--- src/rtl/divisor_4bits.sv ---
// divisor_4bits: sequential 4-bit unsigned restoring divider, one quotient bit per clock
module subtrator_4bits (
    input  logic [3:0] A,
    input  logic [3:0] B,
    output logic [3:0] S,
    output logic       Bout
);
    logic [4:0] d;
    assign d    = {1'b0, A} - {1'b0, B};
    assign S    = d[3:0];
    assign Bout = d[4];
endmodule

module divisor_4bits (
    input  logic       clk,
    input  logic       rst,
    input  logic       start,
    input  logic [3:0] A,
    input  logic [3:0] B,
    output logic [3:0] Q,
    output logic [3:0] R,
    output logic       busy,
    output logic       done,
    output logic       erro_div0
);
    typedef enum logic [1:0] {IDLE, CALC, FIM} state_t;
    state_t state, nxt;
    logic [3:0] wq, wb, wr, s, nr;
    logic [4:0] p;
    logic [1:0] cnt;
    logic       bout, ge;
    subtrator_4bits u_sub (.A(p[3:0]), .B(wb), .S(s), .Bout(bout));
    assign busy = state == CALC;
    assign done = state == FIM;
    // p[4] keeps the step correct for any wr < wb, even though a 4-bit dividend never sets it
    always_comb begin
        p  = {wr, wq[3]};
        ge = p[4] | ~bout;
        nr = ge ? s : p[3:0];
        nxt = state;
        unique case (state)
            IDLE:    nxt = start ? ((B == 4'd0) ? FIM : CALC) : IDLE;
            CALC:    nxt = (cnt == 2'd3) ? FIM : CALC;
            default: nxt = IDLE;
        endcase
    end
    always_ff @(posedge clk) begin
        if (rst)
            state <= IDLE;
        else
            state <= nxt;
    end
    always_ff @(posedge clk) begin
        if (rst) begin
            Q         <= 4'd0;
            R         <= 4'd0;
            erro_div0 <= 1'b0;
            cnt       <= 2'd0;
            wq        <= 4'd0;
            wb        <= 4'd0;
            wr        <= 4'd0;
        end else if (state == IDLE && start) begin
            if (B == 4'd0) begin
                Q         <= 4'hF;
                R         <= A;
                erro_div0 <= 1'b1;
            end else begin
                wq  <= A;
                wb  <= B;
                wr  <= 4'd0;
                cnt <= 2'd0;
            end
        end else if (state == CALC) begin
            wr  <= nr;
            wq  <= {wq[2:0], ge};
            cnt <= cnt + 2'd1;
            if (cnt == 2'd3) begin
                Q         <= {wq[2:0], ge};
                R         <= nr;
                erro_div0 <= 1'b0;
            end
        end
    end
endmodule

--- config.mk ---
export PLATFORM = asap7
export DESIGN_NAME = divisor_4bits
export DESIGN_NICKNAME = d
export VERILOG_FILES = /design/src/rtl/divisor_4bits.sv
export SDC_FILE = /design/constraint.sdc
export NUM_CORES = 1
export LEC_CHECK = 0
export ABC_AREA = 1
export BUFFER_PORTS_ARGS = -buffer_cell BUFx4_ASAP7_75t_R
export CORE_AREA = 1 1 7.9 8.1
export CORNER = WC
export DETAILED_ROUTE_END_ITERATION = 16
export DIE_AREA = 0 0 8.9 9.1
export MAX_ROUTING_LAYER = M5
export PLACE_DENSITY = 0.66
export SETUP_SLACK_MARGIN = 2.0
export SLEW_MARGIN = 30
export SYNTH_ARGS = -nofsm -noshare
export SYNTH_HDL_FRONTEND = slang
export SYNTH_SLANG_ARGS = --single-unit
export TNS_END_PERCENT = 50
--- constraint.sdc ---
# times in ps, capacitances in fF
create_clock -name clk -period 453 [get_ports clk]
set_input_delay 45.3 -clock clk [delete_from_list [all_inputs] [get_ports clk]]
set_output_delay 45.3 -clock clk [all_outputs]
set_load 10 [all_outputs]
==> metrics, run 1 <==
status=finished clean; largest cells by area after synthesis=DFFHQNx1 35%, AOI21x1 9.0%, OA21x2 6.4%; Routed WL=354 µm; Post-Syn Nets=177; cts repair resizes=0; Worst-Margin Slew=120 ps; Critical Path End Type=flop; P&R area growth vs syn=18.6%; DP HPWL=283 µm; Setup Fix Bufs, Post-CTS=0; TritonRoute pass-1 iters=2; top cell type's share of synthesized area=35.1%; max frequency=2320 MHz; WL M3=179 µm; sequential share of the synthesized area=35.1%; Slew headroom=62.6%; Final Hold Violating Endpoints=0; DP Area=24.2 µm²; largest net degree at the start of global routing=20; crit share post-route=95.3%; CP max FO=7; syn avg cell area=0.126 µm²; CTS tree=built; clock buffer depth=2; crit-path cells=NOR2x1 -> FAx1 -> OAI21x1 -> OAI21x1 -> INVx1 -> NOR2x1 -> OAI21x1 -> AOI21x1; # clock sinks=25; Tot GR Track Use=7.46%; Die H=9.10 µm; root buf cell=BUFx2; DRT M2 WL=150 µm; Largest stage delay, worst path=109 ps; ys async rst share=0%; total negative slack=0 ps; # IOs=22; CTS Buf Count=3; startpoint class of the critical path=flop; Distinct cells, synth=29; commonest cells in the netlist=25 x DFFHQNx1, 24 x INVx1, 16 x AOI21x1; Setup WS pre-CTS=29.4 ps; worst path bufs/invs=1; Antenna Cells=0; Synth area leader=DFFHQNx1; worst setup margin=21.2 ps; Core Region=48.1 µm²; Setup Skew=9.26 ps; total power divided by cell area=5660 nW/µm²; Final Net Count=202; final-report setup violation count=0; WL M4=11 µm; RSZ-0062 raised after global routing=false; Worst Path Arrival=488 ps; drt via density=5.64; die area=81.0 µm²; Std-Cell Rows=26; vias in the first global route=1375; Final Cell Area=24.6 µm²; Max VDD drop=1.64 mV; Max Cap Viol=0; worst hold slack=14.2 ps; first-pass GRT wire length=581 µm; Chip Width=8.90 µm; count leader, synth=DFFHQNx1; kind of critical path=reg2reg; Slew Viols, Final=0; share of layout cells above drive strength 1=34.9%; CP most frequent cell=OAI21x1; grt ovf=0; CTS Hold Buffers Added=0; clock slew seen by the registers of the worst setup and hold paths=70 ps; Starting Density=43.1%; Antenna Nets Post-Route=0; post-DR wirelength/cell=1.47 µm; synthesized area=20.7 µm²; class of the worst hold path=in2reg; total placed cells including tap cells=237; later-pin clock latency in the skew report=75 ps; Post-Synthesis Cells=165; H-tree Lvls=1; prevailing post-synth register cell=DFFHQNx1; IO Port Bufs=21; Slowest cell on crit path=DFFHQNx1; Leak=302 nW; Synth Register Bits=25; detailed-route DRC error count=0; non-filler cells, final=241; Final Wtd Congestion=0.528; Crit path required time=509 ps; CP top delay family=compound AO/OA/AOI/OAI gates; vias after detailed routing=1360; YS warnings=1; Tmin final=432 ps; number of DRC markers in iteration 0=10
routing by layer:
| layer | GRT usage (%) | vias up | share of wire, % |
|---|---|---|---|
| M1 | - | 580 | - |
| M2 | 12.2 | 734 | 42 |
| M3 | 12.4 | 32 | 51 |
| M4 | 1.39 | 14 | 3.1 |
| M5 | 1.66 | 0 | 3.1 |
| M6 | - | 0 | 0 |
| M7 | - | - | 0 |
cells by family (layout without fill, tap and decap cells):
group	count (synthesis)	after routing	synth area share, %
buffers and inverters	35	59	10.0
XOR/XNOR	2	2	1.55
adder cells (fa/ha/maj)	1	1	0.984
flip-flops	25	25	35.1
AO/OA/AOI/OAI	58	58	31.6
AND/OR/NAND/NOR	44	44	20.7
worst paths after layout:
path,start,endpoint,slack [ps],cells past startpoint
max,wb[0],wr[2],21,8
min,rst,Q[3],14,2
max reg2reg,wb[0],wr[2],21,8
min reg2reg,Q[0],Q[0],86,1
through the flow:
| stage | util [%] | power [mW] |
|---|---|---|
| floorplan | - | 0.106 |
| global placement | 50.2 | 0.113 |
| detailed placement | 50.2 | 0.113 |
| CTS | 51.1 | 0.140 |
| global route | 51.1 | 0.143 |
| finish | 51.1 | 0.139 |
layout make-up:
| type | instances | area [µm²] |
|---|---|---|
| sequential | 25 | 7.29 |
| tap | 52 | 1.52 |
| clock buffer | 4 | 0.423 |
| fill | 254 | 23.5 |
| timing repair buffer | 27 | 2.58 |
| inverter | 28 | 1.41 |
| multi-input combinational | 105 | 11.4 |
power breakdown:
group / switching, mW / leakage, nW / total, mW / internal (mW)
combinational: 0.0292 / 228 / 0.0497 / 0.0203
sequential: 0.00368 / 67.2 / 0.0612 / 0.0574
clock: 0.0156 / 7.07 / 0.0282 / 0.0126
total: 0.0484 / 302 / 0.139 / 0.0904
placed cells by master, fill, tap and decap left out, types with 2 or more instances in the layout:
cell,count
AND2x2,7
AND3x1,4
AO21x1,14
AOI21x1,16
AOI221x1,4
BUFx2,9
BUFx4,21
DFFHQNx1,25
INVx1,24
NAND2x1,13
NOR2x1,11
NOR2x2,4
OA211x2,2
OA21x2,13
OAI21x1,8
state kept, by name, indices dropped and copies added, names as in the netlist:
| signal | cells |
|---|---|
| wb | 4 |
| Q | 4 |
| wr | 4 |
| state | 2 |
| cnt | 2 |
| R | 4 |
| wq | 4 |
| erro_div0 | 1 |
(Power assumes the default switching activity.)
==> run 2, diff against run 1 <==
- MAX_ROUTING_LAYER: M5 -> unset
==> run 2 against run 1 <==
Net effect: global-route usage shrank 1.7 points; first-iteration DRC count shrank 10%; final cell count grew 0.83%; register-to-register slack gained 15 ps; routed wire length shrank 0.85%; final area grew 0.59%; worst hold slack lost 0.32 ps; combinational power grew 3%; largest cell class unchanged.
==> metrics, run 2 (synthesized netlist as in run 1, its figures left out) <==
status=finished clean; root buf cell=BUFx2; Slew headroom=62.1% (-0.49 points); Max Cap Viol=0 (unchanged); CTS Hold Buffers Added=0 (unchanged); total power divided by cell area=5680 nW/µm² (+0.44%); DP HPWL=284 µm (+0.28%); drt via density=5.68 (+0.71%); Final Wtd Congestion=0.506 (-4.2%); startpoint class of the critical path=flop; Die H=9.10 µm (unchanged); number of DRC markers in iteration 0=9 (-1); commonest non-fill, non-tap cell in the layout=DFFHQNx1; Routed WL=351 µm (-0.85%); Setup Fix Bufs, Post-CTS=0 (unchanged); H-tree Lvls=1 (unchanged); DRT M2 WL=133 µm (-11%); max frequency=2400 MHz (+3.5%); share of layout cells above drive strength 1=35.6% (+0.68 points); clock buffer depth=2 (unchanged); vias in the first global route=1426 (+3.7%); most frequent cells in the layout=25 x DFFHQNx1, 24 x INVx1, 21 x BUFx4, 16 x AOI21x1, 14 x AO21x1; Antenna Nets Post-Route=0 (unchanged); PnR Total Power=0.141 mW (+1.0%); post-DR wirelength/cell=1.44 µm (-1.7%); CTS tree=built; Final Cell Area=24.7 µm² (+0.59%); Critical Path End Type=flop; die area=81.0 µm² (unchanged); DP Area=24.2 µm² (unchanged); Starting Density=43.1% (unchanged); Worst Path Arrival=470 ps (-18 ps); kind of critical path=reg2reg; later-pin clock latency in the skew report=75 ps (about the same); Tot GR Track Use=5.80% (-1.7 points); P&R area growth vs syn=19.3%; RSZ-0062 raised after global routing=false; Leak=304 nW (+0.60%); Final Net Count=204 (+0.99%); Tmin final=417 ps (-14.6 ps); vias after detailed routing=1381 (+1.5%); Core Region=48.1 µm² (unchanged); Crit path required time=506 ps (-3 ps); Final Hold Violating Endpoints=0 (unchanged); TritonRoute pass-1 iters=3 (+1); CP max FO=11 (+4); crit share post-route=92.1% (-3.2 points); Setup Skew=8.51 ps (-0.751 ps); Antenna Cells=0 (unchanged); # clock sinks=25 (unchanged); WL M3=183 µm (+2.2%); Chip Width=8.90 µm (unchanged); WL M4=25 µm (+130%); Max VDD drop=1.58 mV (-3.9%); Std-Cell Rows=26 (unchanged); final-report setup violation count=0 (unchanged); Slew Viols, Final=0 (unchanged); cts repair resizes=0 (unchanged); IO Port Bufs=21 (unchanged); Worst-Margin Slew=121 ps (+1.56 ps); grt ovf=0 (unchanged); class of the worst hold path=in2reg; # IOs=22 (unchanged); first-pass GRT wire length=588 µm (+1.2%); largest net degree at the start of global routing=20 (unchanged); CTS Buf Count=3 (unchanged); detailed-route DRC error count=0 (unchanged); total negative slack=0 ps (unchanged); clock slew seen by the registers of the worst setup and hold paths=68 ps (-2 ps)
[run 2: worst max-delay path: stages (launching register included)]
cell and delay (ps):
DFFHQNx1 95, AND3x1 67, INVx8 33, NOR2x2 36, NOR2x2 45, INVx2 45, BUFx2 50, AOI21x1 19
[run 2: worst paths after layout]
kind,from,endpoint,slack [ps],cells past startpoint
setup / recovery,state[0],wr[2],36,7
hold / removal,rst,Q[3],14,2
setup reg to reg,state[0],wr[2],36,7
hold reg to reg,Q[3],Q[3],86,1
[run 2: final cells by class]
type,instances,area (µm²)
fill,281,23.4
multi-input combinational,105,11.4
sequential,25,7.29
timing repair buffer,29,2.73
tap,52,1.52
inverter,28,1.41
clock buffer,4,0.423
[run 2: layer usage]
layer | global-route usage, % | share of wire (%)
M4 | 2.83 | 7.1
M6 | 0 | 0
M2 | 10.9 | 38
M3 | 13.1 | 52
M7 | 0 | 0
M5 | 1.05 | 2.3
[run 2: report_power, final]
part	switching [mW]	total (mW)	internal [mW]
Clock	0.0154	0.0281	0.0126
Sequential	0.00371	0.0612	0.0574
Combinational	0.0295	0.0513	0.0215
Total	0.0487	0.141	0.0916
[run 2: per-stage QoR]
| step | utilization [%] | hold WS, ps | std cells | worst slack [ps] |
|---|---|---|---|---|
| 2_1_floorplan | - | 82.0 | 165 | 30.5 |
| 3_3_place_gp | 50.2 | 86.6 | 237 | 35.0 |
| 3_5_place_dp | 50.2 | 86.4 | 237 | 27.3 |
| 4_1_cts | 51.1 | 14.3 | 241 | 12.6 |
| 5_1_grt | 51.4 | 12.4 | 243 | 17.9 |
| 6_report | 51.4 | 13.9 | 243 | 35.8 |
==> run 3, diff against run 2 <==
- RECOVER_POWER: unset -> 100
==> run 3 against run 2 <==
Net effect: die area unchanged; critical path depth unchanged; final area fell by 1.7%; flip-flop and latch count unchanged; count of clock-buffer cells in the layout is the same; setup slack worse by 0.25 ps; final cell count did not move; critical path type unchanged; largest cell class unchanged.
==> metrics, run 3 (synthesized netlist as in run 1, its figures left out) <==
DRT M2 WL=136 µm (+2.3%); # clock sinks=25 (unchanged); number of DRC markers in iteration 0=7 (-2); root buf cell=BUFx2; Antenna Nets Post-Route=0 (unchanged); status=finished clean; Max VDD drop=1.62 mV (+2.6%); first-pass GRT wire length=588 µm (unchanged); Slew Viols, Final=0 (unchanged); Max Cap Viol=0 (unchanged); M4 usage=2.83% (unchanged); final-report setup violation count=0 (unchanged); H-tree Lvls=1 (unchanged); Chip Width=8.90 µm (unchanged); Worst-Margin Slew=121 ps (-0.274 ps); startpoint class of the critical path=flop; largest net degree at the start of global routing=20 (unchanged); DP HPWL=284 µm (unchanged); later-pin clock latency in the skew report=75 ps (about the same); clock slew seen by the registers of the worst setup and hold paths=68 ps (about the same); Final Cell Area=24.3 µm² (-1.7%); Setup Skew=8.43 ps (-0.0728 ps); cts repair resizes=0 (unchanged); die area=81.0 µm² (unchanged); RR Endpoint=wr[2]; clock buffer depth=2 (unchanged); DP Area=24.2 µm² (unchanged); Final Hold Violating Endpoints=0 (unchanged); Die H=9.10 µm (unchanged); post-DR wirelength/cell=1.45 µm (+0.28%); CTS Hold Buffers Added=0 (unchanged); WL M4=22 µm (-12%); total power divided by cell area=5740 nW/µm² (+1.1%); P&R area growth vs syn=17.3%; CP max FO=11 (unchanged); non-filler cells, final=243 (unchanged); TritonRoute pass-1 iters=3 (unchanged); CTS Buf Count=3 (unchanged); vias in the first global route=1426 (unchanged); Routed WL=352 µm (+0.28%); # IOs=22 (unchanged); Antenna Cells=0 (unchanged); Tot GR Track Use=5.80% (unchanged); Setup Fix Bufs, Post-CTS=0 (unchanged); Reg-to-Reg Start=state[0]; Final Wtd Congestion=0.506 (unchanged); commonest non-fill, non-tap cell in the layout=DFFHQNx1; PnR Total Power=0.140 mW (-0.55%); Leak=282 nW (-7.3%); utilization after layout=50.5% (-0.85 points); Critical Path Sink=wr[2]; Crit path required time=506 ps (about the same); max frequency=2400 MHz (about the same); Worst Path Arrival=470 ps (about the same); crit path launch=state[0]; M2 Resource Use GR=10.9% (unchanged); crit share post-route=92.2% (about the same); vias after detailed routing=1385 (+0.29%); grt ovf=0 (unchanged); class of the worst hold path=in2reg; Critical Path End Type=flop; worst hold slack=14.9 ps (+1.02 ps); total placed cells including tap cells=237 (unchanged); startpoint of the worst hold path=rst; detailed-route DRC error count=0 (unchanged); fillers=289 (+2.8%); most frequent cells in the layout=25 x DFFHQNx1, 24 x INVx1, 22 x BUFx2, 16 x AOI21x1, 14 x AO21x1; Setup WS pre-CTS=27.3 ps (unchanged); WL M3=185 µm (+1.1%); drt via density=5.70 (+0.29%); Std-Cell Rows=26 (unchanged); worst setup margin=35.5 ps (-0.249 ps); Tmin final=417 ps (+0.250 ps); Starting Density=43.1% (unchanged); worst r2r path cells=7 (unchanged); kind of critical path=reg2reg; worst reg2reg setup slack=36 ps (about the same); total negative slack=0 ps (unchanged); CTS tree=built; IO Port Bufs=21 (unchanged); GRT M3 Usage=13.1% (unchanged); Slew headroom=62.2% (+0.086 points); Core Region=48.1 µm² (unchanged); Final Net Count=204 (unchanged); Most Used Layer, Global Route=M3; RSZ-0062 raised after global routing=false; share of layout cells above drive strength 1=35.6% (unchanged)
[run 3: changes by cell type in the layout (fill, tap and decap cells not counted)]
cell | before | now
AND2x6 | 1 | 0
BUFx4 | 21 | 10
BUFx2 | 11 | 22
AND2x2 | 7 | 8
[run 3: worst max-delay path, cell delays in order, from the launching register on]
cell	delay (ps)
DFFHQNx1	95
AND3x1	67
INVx8	33
NOR2x2	36
NOR2x2	45
INVx2	45
BUFx2	50
AOI21x1	19
[run 3: metal layers]
metal,share of wire (%),up-vias
M1,-,584
M2,39,746
M3,53,45
M4,6.3,10
M5,2.0,0
M6,0,0
M7,0,-
[run 3: where the power goes]
group,internal [mW],switching (mW),leakage (nW)
clock,0.0126,0.0154,7.07
sequential,0.0574,0.00371,67.2
combinational,0.0208,0.0295,208
[run 3: cell type report]
type                    count  area [µm²]  share of cell area (%)
repair buffers             29        2.41                    9.89
well taps                  52        1.52                    6.23
clock buffers               4       0.423                    1.74
flip-flops and latches     25        7.29                    30.0
multi-input cells         105        11.3                    46.4
inverters                  28        1.41                    5.81
[run 3: worst min path at each step]
| stage | endpoint | slack (ps) | cells after the start |
|---|---|---|---|
| 2_1_floorplan | wq[0] | 82 | 3 |
| 3_3_place_gp | Q[3] | 87 | 1 |
| 3_5_place_dp | Q[3] | 86 | 1 |
| 4_1_cts | Q[3] | 14 | 2 |
| 5_1_grt | Q[3] | 12 | 2 |
| 6_report | Q[3] | 15 | 2 |
